## src/rtl/trng_link_pkg.sv

```systemverilog
// Shared definitions for producers of the packet_com serial link.
// Holds the arbiter state encoding, the link's largest packet size and a size check.
// No ports, no timing of its own.
package trng_link_pkg;

  localparam int MAX_PACKET_SIZE = 127;

  typedef enum logic [1:0] {
    IDLE,
    START,
    XFER,
    DRAIN
  } arb_state_t;

  // A zero-size packet is never worth granting the link for.
  function automatic logic size_ok(input logic [6:0] size);
    return (size != 7'd0) && (int'(size) <= MAX_PACKET_SIZE);
  endfunction

endpackage

```

## src/rtl/trng_link_arbiter_if.sv

```systemverilog
// Bundle of producer-side and link-side signals of trng_link_arbiter.
// master: producers + packet_com (drive i_*); slave: the arbiter (drives o_*).
// No logic, zero latency; o_ready is the producers' byte backpressure.
interface trng_link_arbiter_if #(
  parameter int N_REQ = 3
);
  logic [N_REQ-1:0]   i_req;
  logic [7*N_REQ-1:0] i_size;
  logic [8*N_REQ-1:0] i_dat;
  logic [N_REQ-1:0]   i_write;
  logic [N_REQ-1:0]   o_grant;
  logic [N_REQ-1:0]   o_ready;
  logic [N_REQ-1:0]   o_done;
  logic [N_REQ-1:0]   o_timeout;
  logic               o_start_packet;
  logic [6:0]         o_packet_size;
  logic [7:0]         o_link_dat;
  logic               o_link_write;
  logic               i_link_ready;
  logic               i_packet_ongoing;

  modport master (
    output i_req, i_size, i_dat, i_write, i_link_ready, i_packet_ongoing,
    input  o_grant, o_ready, o_done, o_timeout,
    input  o_start_packet, o_packet_size, o_link_dat, o_link_write
  );

  modport slave (
    input  i_req, i_size, i_dat, i_write, i_link_ready, i_packet_ongoing,
    output o_grant, o_ready, o_done, o_timeout,
    output o_start_packet, o_packet_size, o_link_dat, o_link_write
  );

endinterface

```

## src/rtl/trng_rr_picker.sv

```systemverilog
// Round-robin pick: first eligible index after last_grant, wrapping at N_REQ.
// Purely combinational, zero latency; no backpressure.
// Ports: eligible mask, last_grant index in; one-hot grant and valid out.
module trng_rr_picker #(
  parameter int N_REQ = 3
) (
  input  logic [N_REQ-1:0] eligible,
  input  logic [2:0]       last_grant,
  output logic [N_REQ-1:0] grant,
  output logic             valid
);

  always_comb begin
    int idx;
    idx   = 0;
    grant = '0;
    valid = 1'b0;
    // Walk last_grant+1 .. last_grant+N_REQ so the previous owner comes last.
    for (int i = 1; i <= N_REQ; i++) begin
      idx = int'(last_grant) + i;
      if (idx >= N_REQ) idx = idx - N_REQ;
      for (int k = 0; k < N_REQ; k++) begin
        if (k == idx && !valid && eligible[k]) begin
          grant[k] = 1'b1;
          valid    = 1'b1;
        end
      end
    end
  end

endmodule

```

## src/rtl/trng_link_arbiter.sv

```systemverilog
// Round-robin owner of the packet_com link: one packet per grant, bytes forwarded one at a time.
// Latency: grant 1 cycle after request, start 1 cycle later; each byte >= 2 cycles (accept, forward).
// Backpressure: o_ready is registered-state only, low while the hold byte waits for i_link_ready.
// Ports: i_clk, i_reset (async, active high), bus (trng_link_arbiter_if.slave).
// Build option TRNG_ARB_TIMEOUT_EN: a stalled owner is aborted after TIMEOUT_CYCLES and its
// remaining bytes are sent as 0x00, flagged by o_timeout.
module trng_link_arbiter
  import trng_link_pkg::*;
#(
  parameter int N_REQ          = 3,
  parameter int TIMEOUT_CYCLES = 4096
) (
  input  logic               i_clk,
  input  logic               i_reset,
  trng_link_arbiter_if.slave bus
);

  arb_state_t       state;
  logic [N_REQ-1:0] grant_q;
  logic [N_REQ-1:0] done_q;
  logic [N_REQ-1:0] eligible;
  logic [N_REQ-1:0] pick_grant;
  logic [N_REQ-1:0] ready;
  logic             pick_valid;
  logic [6:0]       remaining;
  logic [6:0]       packet_size_q;
  logic [6:0]       win_size;
  logic [7:0]       hold;
  logic [7:0]       link_dat_q;
  logic [7:0]       acc_dat;
  logic             hold_valid;
  logic             start_q;
  logic             link_write_q;
  logic             accept;
  logic             timed_out;
  logic [2:0]       last_grant;
  logic [2:0]       owner_idx;

  always_comb begin
    eligible = '0;
    for (int k = 0; k < N_REQ; k++) begin
      eligible[k] = bus.i_req[k] & size_ok(bus.i_size[k*7 +: 7]);
    end
  end

  trng_rr_picker #(.N_REQ(N_REQ)) u_picker (
    .eligible   (eligible),
    .last_grant (last_grant),
    .grant      (pick_grant),
    .valid      (pick_valid)
  );

  always_comb begin
    win_size  = '0;
    acc_dat   = '0;
    owner_idx = '0;
    for (int k = 0; k < N_REQ; k++) begin
      if (pick_grant[k]) win_size = bus.i_size[k*7 +: 7];
      if (grant_q[k]) begin
        acc_dat   = bus.i_dat[k*8 +: 8];
        owner_idx = 3'(k);
      end
    end
  end

  // Single-entry hold: accept only when both the hold and the link strobe are empty.
  assign ready  = (state == XFER && !hold_valid && !link_write_q &&
                   remaining != 7'd0 && !timed_out) ? grant_q : '0;
  assign accept = |(bus.i_write & ready);

  always_ff @(posedge i_clk or posedge i_reset) begin
    if (i_reset) begin
      state         <= IDLE;
      grant_q       <= '0;
      done_q        <= '0;
      remaining     <= '0;
      packet_size_q <= '0;
      hold          <= '0;
      hold_valid    <= 1'b0;
      link_dat_q    <= '0;
      link_write_q  <= 1'b0;
      start_q       <= 1'b0;
      last_grant    <= 3'(N_REQ - 1);
    end else begin
      start_q      <= 1'b0;
      link_write_q <= 1'b0;
      done_q       <= '0;
      case (state)
        IDLE: begin
          if (pick_valid) begin
            grant_q       <= pick_grant;
            remaining     <= win_size;
            packet_size_q <= win_size;
            state         <= START;
          end
        end
        START: begin
          start_q <= 1'b1;
          state   <= XFER;
        end
        XFER: begin
          if (hold_valid && bus.i_link_ready && !link_write_q) begin
            link_write_q <= 1'b1;
            link_dat_q   <= hold;
            hold_valid   <= 1'b0;
          end
          if (accept) begin
            hold       <= acc_dat;
            hold_valid <= 1'b1;
            remaining  <= remaining - 7'd1;
          end else if (timed_out && !hold_valid && !link_write_q && remaining != 7'd0) begin
            // Aborted packet: fill the frame with zeros through the normal path.
            hold       <= '0;
            hold_valid <= 1'b1;
            remaining  <= remaining - 7'd1;
          end
          if (remaining == 7'd0 && !hold_valid && !link_write_q) state <= DRAIN;
        end
        DRAIN: begin
          if (!bus.i_packet_ongoing) begin
            done_q     <= grant_q;
            grant_q    <= '0;
            last_grant <= owner_idx;
            state      <= IDLE;
          end
        end
        default: state <= IDLE;
      endcase
    end
  end

`ifdef TRNG_ARB_TIMEOUT_EN
  localparam int STALL_W = $clog2(TIMEOUT_CYCLES + 1);
  logic [STALL_W-1:0] stall_cnt;
  logic [N_REQ-1:0]   timeout_q;

  always_ff @(posedge i_clk or posedge i_reset) begin
    if (i_reset) begin
      stall_cnt <= '0;
      timed_out <= 1'b0;
      timeout_q <= '0;
    end else begin
      timeout_q <= '0;
      if (state == DRAIN && !bus.i_packet_ongoing) begin
        timeout_q <= timed_out ? grant_q : '0;
        timed_out <= 1'b0;
        stall_cnt <= '0;
      end else if (state == XFER && !timed_out) begin
        if (accept) begin
          stall_cnt <= '0;
        end else if (|ready) begin
          if (stall_cnt == STALL_W'(TIMEOUT_CYCLES - 1)) timed_out <= 1'b1;
          stall_cnt <= stall_cnt + 1'b1;
        end
      end
    end
  end

  assign bus.o_timeout = timeout_q;
`else
  logic [31:0] unused_timeout_cfg;
  assign unused_timeout_cfg = 32'(TIMEOUT_CYCLES);
  assign timed_out          = 1'b0;
  assign bus.o_timeout      = '0;
`endif

  assign bus.o_grant        = grant_q;
  assign bus.o_ready        = ready;
  assign bus.o_done         = done_q;
  assign bus.o_start_packet = start_q;
  assign bus.o_packet_size  = packet_size_q;
  assign bus.o_link_dat     = link_dat_q;
  assign bus.o_link_write   = link_write_q;

endmodule

```

## src/flat_wrapper.sv

```systemverilog
// flat-port wrapper written by rule: the top's interface ports become plain ports
module trng_link_arbiter_flat import trng_link_pkg::*;
#(
  parameter int N_REQ          = 3,
  parameter int TIMEOUT_CYCLES = 4096
)
  (i_clk, i_reset, bus_i_req, bus_i_size, bus_i_dat, bus_i_write, bus_i_link_ready, bus_i_packet_ongoing, bus_o_grant, bus_o_ready, bus_o_done, bus_o_timeout, bus_o_start_packet, bus_o_packet_size, bus_o_link_dat, bus_o_link_write);
  trng_link_arbiter_if #(.N_REQ(N_REQ)) bus_i ();
  input  logic i_clk;
  input  logic i_reset;
  input wire logic [$bits(bus_i.i_req)-1:0] bus_i_req;
  input wire logic [$bits(bus_i.i_size)-1:0] bus_i_size;
  input wire logic [$bits(bus_i.i_dat)-1:0] bus_i_dat;
  input wire logic [$bits(bus_i.i_write)-1:0] bus_i_write;
  input wire logic [$bits(bus_i.i_link_ready)-1:0] bus_i_link_ready;
  input wire logic [$bits(bus_i.i_packet_ongoing)-1:0] bus_i_packet_ongoing;
  output wire logic [$bits(bus_i.o_grant)-1:0] bus_o_grant;
  output wire logic [$bits(bus_i.o_ready)-1:0] bus_o_ready;
  output wire logic [$bits(bus_i.o_done)-1:0] bus_o_done;
  output wire logic [$bits(bus_i.o_timeout)-1:0] bus_o_timeout;
  output wire logic [$bits(bus_i.o_start_packet)-1:0] bus_o_start_packet;
  output wire logic [$bits(bus_i.o_packet_size)-1:0] bus_o_packet_size;
  output wire logic [$bits(bus_i.o_link_dat)-1:0] bus_o_link_dat;
  output wire logic [$bits(bus_i.o_link_write)-1:0] bus_o_link_write;
  assign bus_i.i_req = bus_i_req;
  assign bus_i.i_size = bus_i_size;
  assign bus_i.i_dat = bus_i_dat;
  assign bus_i.i_write = bus_i_write;
  assign bus_i.i_link_ready = bus_i_link_ready;
  assign bus_i.i_packet_ongoing = bus_i_packet_ongoing;
  assign bus_o_grant = bus_i.o_grant;
  assign bus_o_ready = bus_i.o_ready;
  assign bus_o_done = bus_i.o_done;
  assign bus_o_timeout = bus_i.o_timeout;
  assign bus_o_start_packet = bus_i.o_start_packet;
  assign bus_o_packet_size = bus_i.o_packet_size;
  assign bus_o_link_dat = bus_i.o_link_dat;
  assign bus_o_link_write = bus_i.o_link_write;
  trng_link_arbiter #(.N_REQ(N_REQ), .TIMEOUT_CYCLES(TIMEOUT_CYCLES)) u_core (.i_clk(i_clk), .i_reset(i_reset), .bus(bus_i));
endmodule
```

## config.mk

```make
export PLATFORM = asap7
export DESIGN_NAME = trng_link_arbiter_flat
export DESIGN_NICKNAME = d
export VERILOG_FILES = /design/src/rtl/trng_link_pkg.sv /design/src/rtl/trng_link_arbiter_if.sv /design/src/rtl/trng_rr_picker.sv /design/src/rtl/trng_link_arbiter.sv /design/src/flat_wrapper.sv
export SDC_FILE = /design/constraint.sdc
export NUM_CORES = 1
export LEC_CHECK = 0
export ABC_CLOCK_PERIOD_IN_PS = 500
export BUFFER_PORTS_ARGS = -buffer_cell BUFx2_ASAP7_75t_R
export CAP_MARGIN = 20
export CORE_UTILIZATION = 24
export CORNER = WC
export DETAILED_ROUTE_END_ITERATION = 8
export GPL_TIMING_DRIVEN = 0
export PLACE_DENSITY = 0.47
export SETUP_SLACK_MARGIN = 15.0
export SLEW_MARGIN = 0
export SYNTH_ARGS = -nofsm -noshare
export SYNTH_HDL_FRONTEND = slang
export SYNTH_SLANG_ARGS = --single-unit
```

## constraint.sdc

```tcl
# times in ps, capacitances in fF
create_clock -name i_clk -period 500 [get_ports i_clk]
set_input_delay 0 -clock i_clk [delete_from_list [all_inputs] [get_ports i_clk]]
set_output_delay 0 -clock i_clk [all_outputs]
set_load 1 [all_outputs]
```

After elaboration in Yosys (flattened, before gate mapping)
Index checks and enable logic that the tools add are counted.
- bits in writable memories: 0
- latch bits: 0
- output and inout bits: 29
- bits of input ports: 55
- memory bits (read-only): 0
- register bits after elaboration: 44
- memories: 0
- equal/unequal tests: 13
- shifts and indexed selects: 0
- add/subtract/negate cells: 7
- magnitude comparators: 3
- multipliers: 0
- multiplexer cells: 47
- bitwise operators: 5
- reductions and logical operators: 55
- div/mod/pow operators: 0
- operator list (operator ; count):
    $eq A2 B32 Y1 const A ; 3
    $eq A3 B32 Y1 const A ; 3
    $logic_not A32 Y1 ; 3
    $mux W32 ; 3
    $mux W7 ; 5
    $ge A32 B3 Y1 const B ; 1
    $mux W8 ; 4
    $sub A32 B3 Y32 const B ; 1
    $reduce_bool A7 Y1 ; 4
    $logic_and A1 B1 Y1 ; 24
    $mux W1 ; 23
    $mux W3 ; 5
    $pmux W7 S2 ; 1
    $logic_not A1 Y1 ; 10
    $reduce_and A2 Y1 ; 5
    $sub A4 B2 Y5 const B ; 2
    $reduce_and A3 Y1 ; 3
    $add A3 B2 Y4 const B ; 2
    $ge A4 B2 Y1 const B ; 2
    $mux W2 ; 4
    $pmux W2 S4 ; 1
    $logic_not A7 Y1 ; 1
    $sub A7 B1 Y7 const B ; 1
    $pmux W3 S2 ; 1
    other kinds (11) ; 18

Depth between registers and ports, before layout
Gate-level depths: netlist of run 1.
- word-level depth: 41
- gate-level depth with buffers: 8
- depth with buffers taken out: 6

Hierarchy
From an unflattened synthesis of run 1, not the netlist that was laid out.
- cell total of the unflattened synthesis: 278
- area, all modules: 37.675 sq um
- modules (own cells, without submodules) (module ; area each (sq um) ; cells an instance ; times used):
    trng_link_arbiter ; 35.546 ; 254 ; 1
    trng_rr_picker ; 2.129 ; 24 ; 1

Least setup slack after synthesis of run 1
No wires, ideal clock.
- path kind: register -> register
- start: reg u_core.remaining[1]
- end: reg u_core.remaining[5]
- setup slack: 22.0 ps
- library setup time: 10.6 ps
- clock period less this slack: 478.0 ps
- path buffers: 1
- data arrival time: 467.4 ps
- cell stages (with the launch flop): 8
- path through: DFFASRHQNx1 AND5x1 NAND3x1 AND5x2 NOR2x1 OR4x1 OA211x2 BUFx6f
- cells in the longest elaborated chain, start to end: 7
- ends and longest elaborated chain (item ; RTL line ; text):
    start: declaration ; trng_link_arbiter.sv:25 ; logic [6:0] remaining;
    start signal: assignment ; trng_link_arbiter.sv:92 ; remaining <= win_size;
    start signal: assignment ; trng_link_arbiter.sv:110 ; remaining <= remaining - 7'd1;
    start signal: assignment ; trng_link_arbiter.sv:115 ; remaining <= remaining - 7'd1;
    $reduce_bool A7 Y1 ; trng_link_arbiter.sv:68 ; remaining != 7'd0 && !timed_out) ? grant_q : '0;
    $logic_and A1 B1 Y1 ; trng_link_arbiter.sv:67 ; assign ready = (state == XFER && !hold_valid && !link_write_q &&
    $mux W3 ; trng_link_arbiter.sv:68 ;
    $and A3 B3 Y3 ; trng_link_arbiter.sv:69 ; assign accept = |(bus.i_write & ready);
    $reduce_or A3 Y1 ; trng_link_arbiter.sv:69 ;
    $ne A2 B1 Y1 (no line) ; -- ;
    $reduce_and A3 Y1 (no line) ; -- ;
Several ways; a longest one is shown, not always the timed one. The select of a mux whose other input is x is not followed.
A chain may end at the register's enable or synchronous reset.

Worst setup path after layout of run 1
- start: reg u_core.remaining[4]
- end: reg u_core.remaining[0]
- cells in the longest elaborated chain, start to end: 7
- ends and longest elaborated chain (item ; RTL line):
    $reduce_bool A7 Y1 ; trng_link_arbiter.sv:68
    $logic_and A1 B1 Y1 ; trng_link_arbiter.sv:67
    $mux W3 ; trng_link_arbiter.sv:68
    $and A3 B3 Y3 ; trng_link_arbiter.sv:69
    $reduce_or A3 Y1 ; trng_link_arbiter.sv:69
    $ne A2 B1 Y1 (no line) ; --
    $reduce_and A3 Y1 (no line) ; --
No other way between the ends.

==> flow_results.xml, run 1 <==
<?xml version="1.0" encoding="UTF-8"?>
<metrics>
  <group name="outcome">
    <metric name="status" unit="">finished, final reports clean</metric>
  </group>
  <group name="layout">
    <metric name="layout_overhead_on_the_synthesized_area" unit="%">42.0</metric>
    <metric name="filler_free_cell_count_of_the_finished_design" unit="">536</metric>
    <metric name="final_core_util" unit="%">35.0</metric>
    <metric name="seqCellArea" unit="µm²">16.3</metric>
    <metric name="multi_input_comb_area" unit="µm²">17.4</metric>
    <metric name="layout.filler_cells" unit="">819</metric>
    <metric name="post_route_cells_drive_above_1_share" unit="%">51.1</metric>
    <metric name="antennaDiodeCount" unit="">0</metric>
    <metric name="final_nets" unit="">500</metric>
  </group>
  <group name="critical_path">
    <metric name="critPathCaptureType" unit="">flip-flop</metric>
    <metric name="timing.critical_path.depth" unit="">7</metric>
    <metric name="cp_common_cell" unit="">AND5x2</metric>
    <metric name="ff2ff_setup_slack" unit="ps">32</metric>
    <metric name="worstPathMaxFanout" unit="">10</metric>
    <metric name="setup.worst_path.start" unit="">u_core.remaining[4]</metric>
    <metric name="crit_chain" unit="">AND5x2 &gt; NAND3x1 &gt; AND5x2 &gt; BUFx3 &gt; OR3x1 &gt; OA211x2 &gt; BUFx6f</metric>
    <metric name="timing.critical_path.from_type" unit="">flip-flop</metric>
    <metric name="cpPeakStageDelay" unit="ps">111</metric>
    <metric name="critPathSlowestCell" unit="">DFFASRHQNx1</metric>
    <metric name="critical-path-top-delay-family" unit="">simple AND/OR/NAND/NOR gates</metric>
    <metric name="timing.setup.critical_path_class" unit="">reg -&gt; reg</metric>
    <metric name="critical_path.reg2reg.endpoint" unit="">u_core.remaining[0]</metric>
    <metric name="worst-path-buf-inv" unit="">2</metric>
    <metric name="timing.rr.start" unit="">u_core.remaining[4]</metric>
    <metric name="r2r_cells" unit="">7</metric>
    <metric name="setup.worst_path.end" unit="">u_core.remaining[0]</metric>
    <metric name="critical_path_arrival" unit="ps">524</metric>
    <metric name="critPathRequiredTime" unit="ps">556</metric>
  </group>
  <group name="floorplanning">
    <metric name="chip_height" unit="µm">14.4</metric>
    <metric name="io_pins" unit="">84</metric>
    <metric name="effective_utilization_at_floorplan" unit="%">24.6</metric>
    <metric name="design.die.area" unit="µm²">209</metric>
    <metric name="core-area" unit="µm²">151</metric>
    <metric name="floorplan.die.width" unit="µm">14.4</metric>
    <metric name="rows" unit="">45</metric>
  </group>
  <group name="route">
    <metric name="postRouteWirelength" unit="µm">942</metric>
    <metric name="m3_length" unit="µm">448</metric>
    <metric name="route.detailed.drc" unit="">0</metric>
    <metric name="m4RoutedLength" unit="µm">64</metric>
    <metric name="detail_route.wl_per_cell" unit="µm">1.76</metric>
    <metric name="drt-m2-wl" unit="µm">370</metric>
    <metric name="antenna_violating_nets_post_route" unit="">0</metric>
    <metric name="initialDrtViolationCount" unit="">81</metric>
    <metric name="firstDrtPassIters" unit="">4</metric>
    <metric name="post_drt_via_cell_ratio" unit="">5.79</metric>
    <metric name="vias" unit="">3105</metric>
  </group>
  <group name="clocking">
    <metric name="ctsRootBufferMaster" unit="">BUFx4</metric>
    <metric name="cts.reportedPaths.clkPinSlew" unit="ps">42</metric>
    <metric name="cts_max_level" unit="">2</metric>
    <metric name="clock_latency" unit="ps">84</metric>
    <metric name="numCtsBuffers" unit="">5</metric>
    <metric name="cts_tree" unit="">done</metric>
    <metric name="clock_sink_count" unit="">43</metric>
    <metric name="cts.path.max_buffers" unit="">2</metric>
  </group>
  <group name="power">
    <metric name="static-leakage-power" unit="nW">508</metric>
    <metric name="power.sequential.fraction" unit="%">31.2</metric>
    <metric name="max-vdd-ir-drop" unit="µV">1990</metric>
    <metric name="clkPwrFrac" unit="%">9.3</metric>
    <metric name="share_comb_of_total_power" unit="%">59.5</metric>
    <metric name="power.switching" unit="µW">181</metric>
    <metric name="p_sw_share" unit="%">36.5</metric>
    <metric name="power" unit="µW">497</metric>
    <metric name="powerDensity" unit="nW/µm²">9410</metric>
    <metric name="intPower" unit="µW">315</metric>
  </group>
  <group name="sta">
    <metric name="setup_tns" unit="ps">0</metric>
    <metric name="min_period" unit="ps">468</metric>
    <metric name="max_slew_margin" unit="%">73.1</metric>
    <metric name="fin_skew" unit="ps">6.34</metric>
    <metric name="grt_setup_unrepaired" unit="">true</metric>
    <metric name="setup_viol" unit="">0</metric>
    <metric name="worst_slack" unit="ps">31.6</metric>
    <metric name="worstMarginPinSlew" unit="ps">86.0</metric>
    <metric name="maxClockFrequency" unit="MHz">2130</metric>
    <metric name="hold_viol_final" unit="">0</metric>
    <metric name="timing_max_transition_violations_final" unit="">0</metric>
    <metric name="fin_crit_sh" unit="%">93.7</metric>
  </group>
  <group name="synthesis">
    <metric name="postSynthCellCount" unit="">265</metric>
    <metric name="synth_ff_type" unit="">DFFASRHQNx1</metric>
    <metric name="synth.avg_cell_area" unit="µm²">0.140</metric>
    <metric name="total_of_flip_flops_plus_latches_after_synthesis" unit="">43</metric>
    <metric name="synth_cell_types" unit="">32</metric>
    <metric name="syn_area" unit="µm²">37.2</metric>
    <metric name="yosys_warnings" unit="">1</metric>
    <metric name="register_area_share_after_synthesis" unit="%">43.8</metric>
    <metric name="synth_async_sr_flop_share" unit="%">100</metric>
  </group>
  <group name="placement">
    <metric name="place_worst_setup_slack" unit="ps">-3.62</metric>
    <metric name="dp.cells" unit="">481</metric>
    <metric name="number_of_buffers_inserted_by_port_buffering" unit="">80</metric>
    <metric name="hpwlAfterDp" unit="µm">744</metric>
    <metric name="finalWeightedCongestion" unit="">0.535</metric>
  </group>
  <group name="min_path">
    <metric name="worst_hold_path.num_cells" unit="">4</metric>
    <metric name="worstHoldPathType" unit="">in -&gt; reg</metric>
  </group>
  <group name="grt">
    <metric name="first_global_vias" unit="">3053</metric>
    <metric name="global_route_wire_length_before_repair" unit="µm">1470</metric>
    <metric name="gr-total-overflow" unit="">0</metric>
    <metric name="maximum_number_of_pins_on_one_net_before_global_route_repair" unit="">20</metric>
    <metric name="grt_usage" unit="%">5.55</metric>
  </group>
  <group name="job">
    <metric name="maxCapViolations" unit="">0</metric>
  </group>
</metrics>
-- kinds of logic after synthesis --
kind of cell | after synthesis | synth area share [%]
buf+inv | 58 | 9.73
flops | 43 | 43.8
compound gates | 84 | 26.7
other cells | 2 | 0.235
simple gates | 78 | 19.5
-- metal layers --
metal,track usage [%],vias to the layer above,share of wire [%]
M7,0,-,0
M6,0,0,0
M5,2.46,0,6.3
M4,1.60,65,6.8
M3,11.2,157,48
M2,11.9,1657,39
M1,-,1226,-
-- worst min-delay path, stage by stage --
cell,delay (ps)
BUFx2,24
AO32x1,31
AO211x2,34
AND3x1,23
-- sequential cells by signal, indices dropped and copies added, names as in the netlist --
signal / cells
u_core.bus.o_done: 3
u_core.bus.o_grant: 3
u_core.bus.o_link_dat: 8
u_core.bus.o_link_write: 1
u_core.bus.o_packet_size: 7
u_core.bus.o_start_packet: 1
u_core.hold: 8
u_core.hold_valid: 1
u_core.last_grant: 2
u_core.remaining: 7
u_core.state: 2
-- power groups by stage --
stage | Sequential (mW) | Combinational, mW | Clock (mW)
2_1_floorplan | 0.155 | 0.219 | 0
3_3_place_gp | 0.158 | 0.271 | 0
3_5_place_dp | 0.158 | 0.273 | 0
4_1_cts | 0.155 | 0.295 | 0.0474
5_1_grt | 0.158 | 0.312 | 0.0498
6_report | 0.155 | 0.295 | 0.0464
-- layout by cell type (no fill, tap or decap), drive strengths merged --
cell type,netlist,final
BUF,23,157
AO222,7,7
INV,35,37
CKINVDC,0,1
NOR2,19,19
OR4,6,6
OAI21,9,9
OR3,9,9
AO211,1,1
AO221,8,8
AND2,6,6
TIEHI,1,43
DFFASRHQN,43,43
OAI22,1,1
OA211,6,6
AO31,1,1
AO21,17,17
AO32,3,3
OA21,28,28
OR2,10,10
AOI21,1,1
AND3,9,9
OR5,1,1
OA31,1,1
TIELO,1,3
OA22,1,1
NAND3,1,1
AND5,2,2
NAND2,15,15
-- repair_timing --
item | 4_1_cts | 5_1_grt
setup buffers | 1 | 2
endpoints found under the setup margin | 22 | 11
hold endpoints to repair | 47 | 0
resized for setup | 3 | 3
hold buffers | 44 | 0
-- layout make-up --
type / instances / share of cell area (%)
sequential: 43 / 30.9
timing repair buffer: 129 / 18.5
tie: 46 / 3.81
buffer: 23 / 3.98
clock buffer: 5 / 0.967
inverter: 35 / 3.01
tap: 90 / 4.97
multi-input combinational: 162 / 33.0
clock inverter: 3 / 0.912
-- Yosys cell counts, types with 2 or more instances --
| cell | instances | area share (%) |
|---|---|---|
| AND2x2 | 6 | 1.4 |
| AND3x1 | 9 | 2.1 |
| AO21x1 | 17 | 4.0 |
| AO221x1 | 8 | 3.1 |
| AO222x2 | 7 | 3.3 |
| AO32x1 | 3 | 0.94 |
| BUFx2 | 16 | 3.1 |
| BUFx3 | 2 | 0.47 |
| BUFx6f | 5 | 2.0 |
| DFFASRHQNx1 | 43 | 44 |
| INVx1 | 34 | 4.0 |
| NAND2x1 | 15 | 3.5 |
| NOR2x1 | 19 | 4.5 |
| OA211x2 | 6 | 1.9 |
| OA21x2 | 28 | 7.7 |
| OAI21x1 | 9 | 2.8 |
| OR2x2 | 10 | 2.4 |
| OR3x1 | 9 | 2.1 |
| OR4x1 | 6 | 1.6 |
-- through the flow --
| step | area (µm²) | hold WS (ps) |
|---|---|---|
| floorplan | 39.1 | 34.3 |
| global placement | 47.6 | 68.4 |
| detailed placement | 48.1 | 20.9 |
| CTS | 52.4 | 0.668 |
| global route | 52.8 | 1.26 |
| finish | 52.8 | 2.60 |
-- how the worst min path moves through the flow --
stage / slack, ps / to / start
after floorplan: 34 / u_core.state[0] / bus_i_packet_ongoing
after global placement: 68 / u_core.state[0] / bus_i_packet_ongoing
after detailed placement: 21 / u_core.bus.o_link_dat[4] / i_reset
after CTS: 0.7 / u_core.remaining[2] / bus_i_size[2]
after global routing: 1 / u_core.remaining[2] / bus_i_size[2]
final: 3 / u_core.remaining[2] / bus_i_size[2]
(Power assumes the default switching activity.)
==> inputs of run 2 (changes only) <==
ABC_CLOCK_PERIOD_IN_PS = 412   (was 500)
PLACE_DENSITY = 0.48   (was 0.47)
clock period = 412 ps   (was 500 ps; I/O delays follow)
==> run 2 against run 1 <==
Compared with the run above:
- the run now ends with setup timing unresolved
- worst hold slack got worse by 1.6 ps
- sequential power increased by 19%
- critical path depth increased by 1
- final cell count increased by 4.7%
- fmax increased by 8.6%
- register-to-register slack got worse by 51 ps
- worst setup slack got worse by 51 ps
- non-clock buffer count increased by 25
- clock skew increased by 0.057 ps
- critical path type unchanged
- largest cell class unchanged
==> flow_results.xml, run 2 (synthesis results as in run 1) <==
<?xml version="1.0" encoding="UTF-8"?>
<metrics>
  <group name="power">
    <metric name="power" unit="µW">623</metric>
    <metric name="p_sw_share" unit="%">36.2</metric>
    <metric name="share_comb_of_total_power" unit="%">61.3</metric>
    <metric name="powerDensity" unit="nW/µm²">11200</metric>
    <metric name="intPower" unit="µW">397</metric>
    <metric name="power.switching" unit="µW">225</metric>
    <metric name="power.sequential.fraction" unit="%">29.7</metric>
    <metric name="max-vdd-ir-drop" unit="µV">2120</metric>
    <metric name="static-leakage-power" unit="nW">582</metric>
    <metric name="clkPwrFrac" unit="%">9.0</metric>
  </group>
  <group name="clocking">
    <metric name="numCtsBuffers" unit="">5</metric>
    <metric name="cts.reportedPaths.clkPinSlew" unit="ps">39</metric>
    <metric name="ctsRootBufferMaster" unit="">BUFx4</metric>
    <metric name="clock_sink_count" unit="">43</metric>
    <metric name="cts.path.max_buffers" unit="">2</metric>
    <metric name="cts_tree" unit="">done</metric>
    <metric name="cts_max_level" unit="">2</metric>
    <metric name="clock_latency" unit="ps">85</metric>
  </group>
  <group name="min_path">
    <metric name="worstHoldPathType" unit="">in -&gt; reg</metric>
    <metric name="timing.hold.worst_endpoint" unit="">u_core.remaining[2]</metric>
    <metric name="worst_hold_path.num_cells" unit="">4</metric>
    <metric name="hold_start" unit="">bus_i_size[2]</metric>
  </group>
  <group name="route">
    <metric name="detail_route.wl_per_cell" unit="µm">1.74</metric>
    <metric name="vias" unit="">3194</metric>
    <metric name="post_drt_via_cell_ratio" unit="">5.69</metric>
    <metric name="route.detailed.drc" unit="">0</metric>
    <metric name="firstDrtPassIters" unit="">4</metric>
    <metric name="initialDrtViolationCount" unit="">76</metric>
    <metric name="antenna_violating_nets_post_route" unit="">0</metric>
    <metric name="postRouteWirelength" unit="µm">978</metric>
  </group>
  <group name="critical_path">
    <metric name="r2r_cells" unit="">8</metric>
    <metric name="timing.rr.start" unit="">u_core.last_grant[1]</metric>
    <metric name="timing.setup.critical_path_class" unit="">reg -&gt; reg</metric>
    <metric name="critPathRequiredTime" unit="ps">493</metric>
    <metric name="critPathCaptureType" unit="">flip-flop</metric>
    <metric name="worstPathMaxFanout" unit="">6</metric>
    <metric name="critical_path.reg2reg.endpoint" unit="">u_core.remaining[5]</metric>
    <metric name="critical_path_arrival" unit="ps">512</metric>
    <metric name="timing.critical_path.from_type" unit="">flip-flop</metric>
    <metric name="ff2ff_setup_slack" unit="ps">-19</metric>
  </group>
  <group name="layout">
    <metric name="mostFrequentLayoutCells" unit="">BUFx2, DFFASRHQNx1, TIEHIx1, INVx1, OA21x2</metric>
    <metric name="layout_overhead_on_the_synthesized_area" unit="%">49.8</metric>
    <metric name="final_nets" unit="">525</metric>
    <metric name="post_route_cells_drive_above_1_share" unit="%">54.6</metric>
    <metric name="layout.filler_cells" unit="">798</metric>
    <metric name="antennaDiodeCount" unit="">0</metric>
    <metric name="multi_input_comb_area" unit="µm²">17.7</metric>
    <metric name="filler_free_cell_count_of_the_finished_design" unit="">561</metric>
    <metric name="leading_cell_type_in_the_layout_fill_and_taps_excluded" unit="">BUFx2</metric>
    <metric name="seqCellArea" unit="µm²">16.3</metric>
    <metric name="final_core_util" unit="%">36.9</metric>
    <metric name="fin_area" unit="µm²">55.7</metric>
  </group>
  <group name="sta">
    <metric name="worst_slack" unit="ps">-19.3</metric>
    <metric name="max_slew_margin" unit="%">65.7</metric>
    <metric name="holdWs" unit="ps">1.05</metric>
    <metric name="fin_skew" unit="ps">6.40</metric>
    <metric name="hold_viol_final" unit="">0</metric>
    <metric name="min_period" unit="ps">431</metric>
    <metric name="maxClockFrequency" unit="MHz">2320</metric>
    <metric name="fin_crit_sh" unit="%">105</metric>
    <metric name="setup_viol" unit="">14</metric>
    <metric name="grt_setup_unrepaired" unit="">true</metric>
    <metric name="setup_tns" unit="ps">-144</metric>
    <metric name="worstMarginPinSlew" unit="ps">110</metric>
    <metric name="timing_max_transition_violations_final" unit="">0</metric>
  </group>
  <group name="floorplanning">
    <metric name="design.die.area" unit="µm²">209</metric>
    <metric name="floorplan.die.width" unit="µm">14.4</metric>
    <metric name="io_pins" unit="">84</metric>
    <metric name="effective_utilization_at_floorplan" unit="%">24.6</metric>
    <metric name="rows" unit="">45</metric>
    <metric name="chip_height" unit="µm">14.4</metric>
    <metric name="core-area" unit="µm²">151</metric>
  </group>
  <group name="job">
    <metric name="maxCapViolations" unit="">0</metric>
  </group>
  <group name="placement">
    <metric name="dp.cells" unit="">481</metric>
    <metric name="placed_cell_area" unit="µm²">48.4</metric>
    <metric name="number_of_buffers_inserted_by_port_buffering" unit="">80</metric>
    <metric name="finalWeightedCongestion" unit="">0.532</metric>
    <metric name="hpwlAfterDp" unit="µm">746</metric>
    <metric name="place_worst_setup_slack" unit="ps">-58.4</metric>
  </group>
  <group name="outcome">
    <metric name="failed_checks" unit="">setup timing</metric>
    <metric name="status" unit="">finished with violations</metric>
  </group>
  <group name="grt">
    <metric name="global_route_wire_length_before_repair" unit="µm">1570</metric>
    <metric name="grt_usage" unit="%">5.86</metric>
    <metric name="first_global_vias" unit="">3298</metric>
    <metric name="maximum_number_of_pins_on_one_net_before_global_route_repair" unit="">20</metric>
    <metric name="gr-total-overflow" unit="">0</metric>
  </group>
</metrics>
-- run 2: final cells by class --
| type | count | area share [%] |
|---|---|---|
| Inverter | 35 | 2.90 |
| Tap cell | 90 | 4.71 |
| Multi-Input combinational cell | 162 | 31.8 |
| Buffer | 17 | 3.04 |
| Timing Repair Buffer | 160 | 22.9 |
| Sequential cell | 43 | 29.3 |
| Tie cell | 46 | 3.61 |
| Clock buffer | 5 | 0.916 |
| Clock inverter | 3 | 0.864 |
-- run 2: power groups by stage --
stage	sequential, mW	clock, mW	combinational [mW]
after floorplan	0.189	0	0.269
after global placement	0.194	0	0.331
after detailed placement	0.194	0	0.333
after CTS	0.185	0.0574	0.389
after global routing	0.188	0.0599	0.404
final	0.185	0.0558	0.382
-- run 2: critical path: stages, from the launching register on --
cell and delay [ps]:
DFFASRHQNx1 116, INVx2 20, OA211x2 45, NAND2x1 14, OA211x2 58, BUFx6f 32, BUFx6f 26, AO222x2 67
OA211x2 50
-- run 2: layer usage --
metal	track usage, %	share of wire (%)	routed length, µm	up-vias
M1	-	-	-	1276
M2	12.1	39	379	1717
M3	12.2	49	477	141
M4	1.51	5.3	52	60
M5	2.77	7.0	68	0
M6	0	0	0	0
M7	0	0	0	-
-- run 2: worst max-delay path by stage --
stage | start | to | slack, ps | cells past startpoint
detailed placement | u_core.remaining[1] | u_core.remaining[1] | -58 | 7
finish | u_core.last_grant[1] | u_core.remaining[5] | -19 | 8
global route | u_core.last_grant[1] | u_core.remaining[5] | -32 | 8
floorplan | u_core.remaining[1] | u_core.remaining[1] | -35 | 7
CTS | u_core.remaining[1] | bus_o_ready[0] | -24 | 6
global placement | u_core.remaining[1] | u_core.remaining[1] | -55 | 7
-- run 2: repair_timing --
action / CTS / global route
setup endpoints to repair: 38 / 29
setup buffers: 25 / 4
cloned: 0 / 0
pin swaps: 24 / 21
hold endpoints to repair: 65 / 0
resized for setup: 29 / 4
hold buffers: 49 / 0
==> inputs of run 3 (changes only) <==
REMOVE_ABC_BUFFERS = 1   (was default)
==> run 3 against run 2 <==
Compared with the run above:
- flip-flop and latch count unchanged
- wire length rose by 2.7%
- via count up 2.9%
- cell area is 0.26% higher
- largest power group unchanged
- worst hold slack gained 4.7 ps
- count of clock-buffer cells in the layout up 1
- sequential share of layout area down 0.076 points
- die area unchanged
- first-iteration DRC count shrank 34%
- final cell count is 0.18% lower
- clock power grew 9.9%
- the flow still finishes with violations (setup timing)
==> flow_results.xml, run 3 (synthesis results as in run 1) <==
<?xml version="1.0" encoding="UTF-8"?>
<metrics>
  <group name="sta">
    <metric name="hold_viol_final" unit="">0</metric>
    <metric name="min_period" unit="ps">435</metric>
    <metric name="max_slew_margin" unit="%">57.8</metric>
    <metric name="setup_tns" unit="ps">-116</metric>
    <metric name="fin_crit_sh" unit="%">106</metric>
    <metric name="holdWs" unit="ps">5.75</metric>
    <metric name="maxClockFrequency" unit="MHz">2300</metric>
    <metric name="worstMarginPinSlew" unit="ps">135</metric>
    <metric name="fin_skew" unit="ps">6.29</metric>
    <metric name="setup_viol" unit="">8</metric>
    <metric name="worst_slack" unit="ps">-23.2</metric>
    <metric name="timing_max_transition_violations_final" unit="">0</metric>
    <metric name="grt_setup_unrepaired" unit="">true</metric>
  </group>
  <group name="power">
    <metric name="static-leakage-power" unit="nW">578</metric>
    <metric name="max-vdd-ir-drop" unit="µV">1830</metric>
    <metric name="power.switching" unit="µW">233</metric>
    <metric name="power.sequential.fraction" unit="%">30.2</metric>
    <metric name="p_sw_share" unit="%">36.8</metric>
    <metric name="clkPwrFrac" unit="%">9.7</metric>
    <metric name="powerDensity" unit="nW/µm²">11300</metric>
    <metric name="intPower" unit="µW">400</metric>
    <metric name="share_comb_of_total_power" unit="%">60.1</metric>
    <metric name="power" unit="µW">634</metric>
  </group>
  <group name="layout">
    <metric name="antennaDiodeCount" unit="">0</metric>
    <metric name="mostFrequentLayoutCells" unit="">BUFx2, DFFASRHQNx1, TIEHIx1, INVx1, OA21x2</metric>
    <metric name="layout_overhead_on_the_synthesized_area" unit="%">50.2</metric>
    <metric name="final_nets" unit="">524</metric>
    <metric name="filler_free_cell_count_of_the_finished_design" unit="">560</metric>
    <metric name="post_route_cells_drive_above_1_share" unit="%">56.4</metric>
    <metric name="final_core_util" unit="%">37.0</metric>
    <metric name="layout.filler_cells" unit="">763</metric>
    <metric name="leading_cell_type_in_the_layout_fill_and_taps_excluded" unit="">BUFx2</metric>
    <metric name="fin_area" unit="µm²">55.9</metric>
  </group>
  <group name="outcome">
    <metric name="status" unit="">finished with violations</metric>
    <metric name="failed_checks" unit="">setup timing</metric>
  </group>
  <group name="critical_path">
    <metric name="timing.rr.start" unit="">u_core.state[1]</metric>
    <metric name="worstPathMaxFanout" unit="">7</metric>
    <metric name="critPathRequiredTime" unit="ps">469</metric>
    <metric name="critical_path.reg2reg.endpoint" unit="">u_core.remaining[5]</metric>
    <metric name="timing.critical_path.from_type" unit="">flip-flop</metric>
    <metric name="critical_path_arrival" unit="ps">492</metric>
    <metric name="setup.worst_path.end" unit="">u_core.remaining[5]</metric>
    <metric name="critPathCaptureType" unit="">flip-flop</metric>
    <metric name="setup.worst_path.start" unit="">u_core.state[1]</metric>
    <metric name="timing.setup.critical_path_class" unit="">reg -&gt; reg</metric>
    <metric name="ff2ff_setup_slack" unit="ps">-23</metric>
    <metric name="r2r_cells" unit="">7</metric>
  </group>
  <group name="floorplanning">
    <metric name="io_pins" unit="">84</metric>
    <metric name="design.die.area" unit="µm²">209</metric>
    <metric name="floorplan.die.width" unit="µm">14.4</metric>
    <metric name="chip_height" unit="µm">14.4</metric>
    <metric name="core-area" unit="µm²">151</metric>
    <metric name="rows" unit="">45</metric>
    <metric name="effective_utilization_at_floorplan" unit="%">24.6</metric>
  </group>
  <group name="min_path">
    <metric name="worstHoldPathType" unit="">in -&gt; reg</metric>
    <metric name="hold_start" unit="">bus_i_size[16]</metric>
  </group>
  <group name="route">
    <metric name="drt-m2-wl" unit="µm">379</metric>
    <metric name="route.detailed.drc" unit="">0</metric>
    <metric name="antenna_violating_nets_post_route" unit="">0</metric>
    <metric name="m4RoutedLength" unit="µm">48</metric>
    <metric name="m3_length" unit="µm">511</metric>
    <metric name="postRouteWirelength" unit="µm">1000</metric>
    <metric name="vias" unit="">3288</metric>
    <metric name="detail_route.wl_per_cell" unit="µm">1.79</metric>
    <metric name="post_drt_via_cell_ratio" unit="">5.87</metric>
    <metric name="initialDrtViolationCount" unit="">50</metric>
    <metric name="firstDrtPassIters" unit="">4</metric>
  </group>
  <group name="grt">
    <metric name="maximum_number_of_pins_on_one_net_before_global_route_repair" unit="">18</metric>
    <metric name="grt_usage" unit="%">5.98</metric>
    <metric name="global_route_wire_length_before_repair" unit="µm">1590</metric>
    <metric name="first_global_vias" unit="">3252</metric>
    <metric name="gr-total-overflow" unit="">0</metric>
  </group>
  <group name="placement">
    <metric name="placed_cell_area" unit="µm²">45.9</metric>
    <metric name="dp.cells" unit="">458</metric>
    <metric name="place_worst_setup_slack" unit="ps">-249</metric>
    <metric name="finalWeightedCongestion" unit="">0.545</metric>
    <metric name="hpwlAfterDp" unit="µm">706</metric>
    <metric name="number_of_buffers_inserted_by_port_buffering" unit="">80</metric>
  </group>
  <group name="clocking">
    <metric name="clock_sink_count" unit="">43</metric>
    <metric name="cts_max_level" unit="">2</metric>
    <metric name="cts.reportedPaths.clkPinSlew" unit="ps">42</metric>
    <metric name="cts.path.max_buffers" unit="">2</metric>
    <metric name="cts_tree" unit="">done</metric>
    <metric name="numCtsBuffers" unit="">5</metric>
    <metric name="ctsRootBufferMaster" unit="">BUFx4</metric>
    <metric name="clock_latency" unit="ps">85</metric>
  </group>
  <group name="job">
    <metric name="maxCapViolations" unit="">0</metric>
  </group>
</metrics>
[run 3: changes by cell type in the layout (fill, tap and decap cells not counted), moves of 2 or more]
cell and change:
BUFx12f -2, BUFx2 +4, BUFx3 -4, NOR2x1 -7, NOR2x2 +7
[run 3: worst min-delay path by stage]
| stage | slack (ps) | to | cells past startpoint |
|---|---|---|---|
| 2_1_floorplan | 9 | u_core.state[0] | 1 |
| 3_3_place_gp | 40 | u_core.state[0] | 2 |
| 6_report | 6 | u_core.remaining[2] | 4 |
| 5_1_grt | 3 | u_core.remaining[2] | 4 |
| 3_5_place_dp | 39 | u_core.state[0] | 2 |
| 4_1_cts | 2 | u_core.remaining[2] | 4 |
[run 3: layout make-up]
class	instances	area, µm²	area share [%]
inverter	35	1.66	2.98
tap	90	2.62	4.70
clock inverter	2	0.190	0.339
sequential	43	16.3	29.2
timing repair buffer	175	13.9	24.8
multi-input combinational	163	18.5	33.1
clock buffer	6	0.685	1.23
tie	46	2.01	3.60
[run 3: critical path, stage by stage, from the launching register on]
cell	delay (ps)
DFFASRHQNx1	111
INVx2	34
AND2x2	47
AND5x2	80
NOR2x2	38
BUFx3	37
OAI21x1	17
OA211x2	42
[run 3: metal layers]
layer	vias up	part of all wire (%)	track usage (%)
M4	66	4.8	1.34
M3	154	51	12.4
M6	0	0	0
M2	1791	38	12.5
M7	-	0	0
M5	0	6.5	2.85
M1	1277	-	-
[run 3: repair_timing]
item | in CTS | in global routing
gates cloned | 1 | 1
endpoints found under the hold margin | 40 | 0
pin swaps | 11 | 17
setup buffers | 27 | 12
hold buffers | 54 | 0
setup endpoints to repair | 39 | 34
resized for setup | 31 | 12
[run 3: power groups by stage]
stage / clock, mW / sequential, mW / combinational [mW]
after detailed placement: 0 / 0.199 / 0.286
final: 0.0613 / 0.192 / 0.381
after floorplan: 0 / 0.193 / 0.225
after CTS: 0.0629 / 0.193 / 0.363
after global routing: 0.0656 / 0.195 / 0.401
after global placement: 0 / 0.199 / 0.284
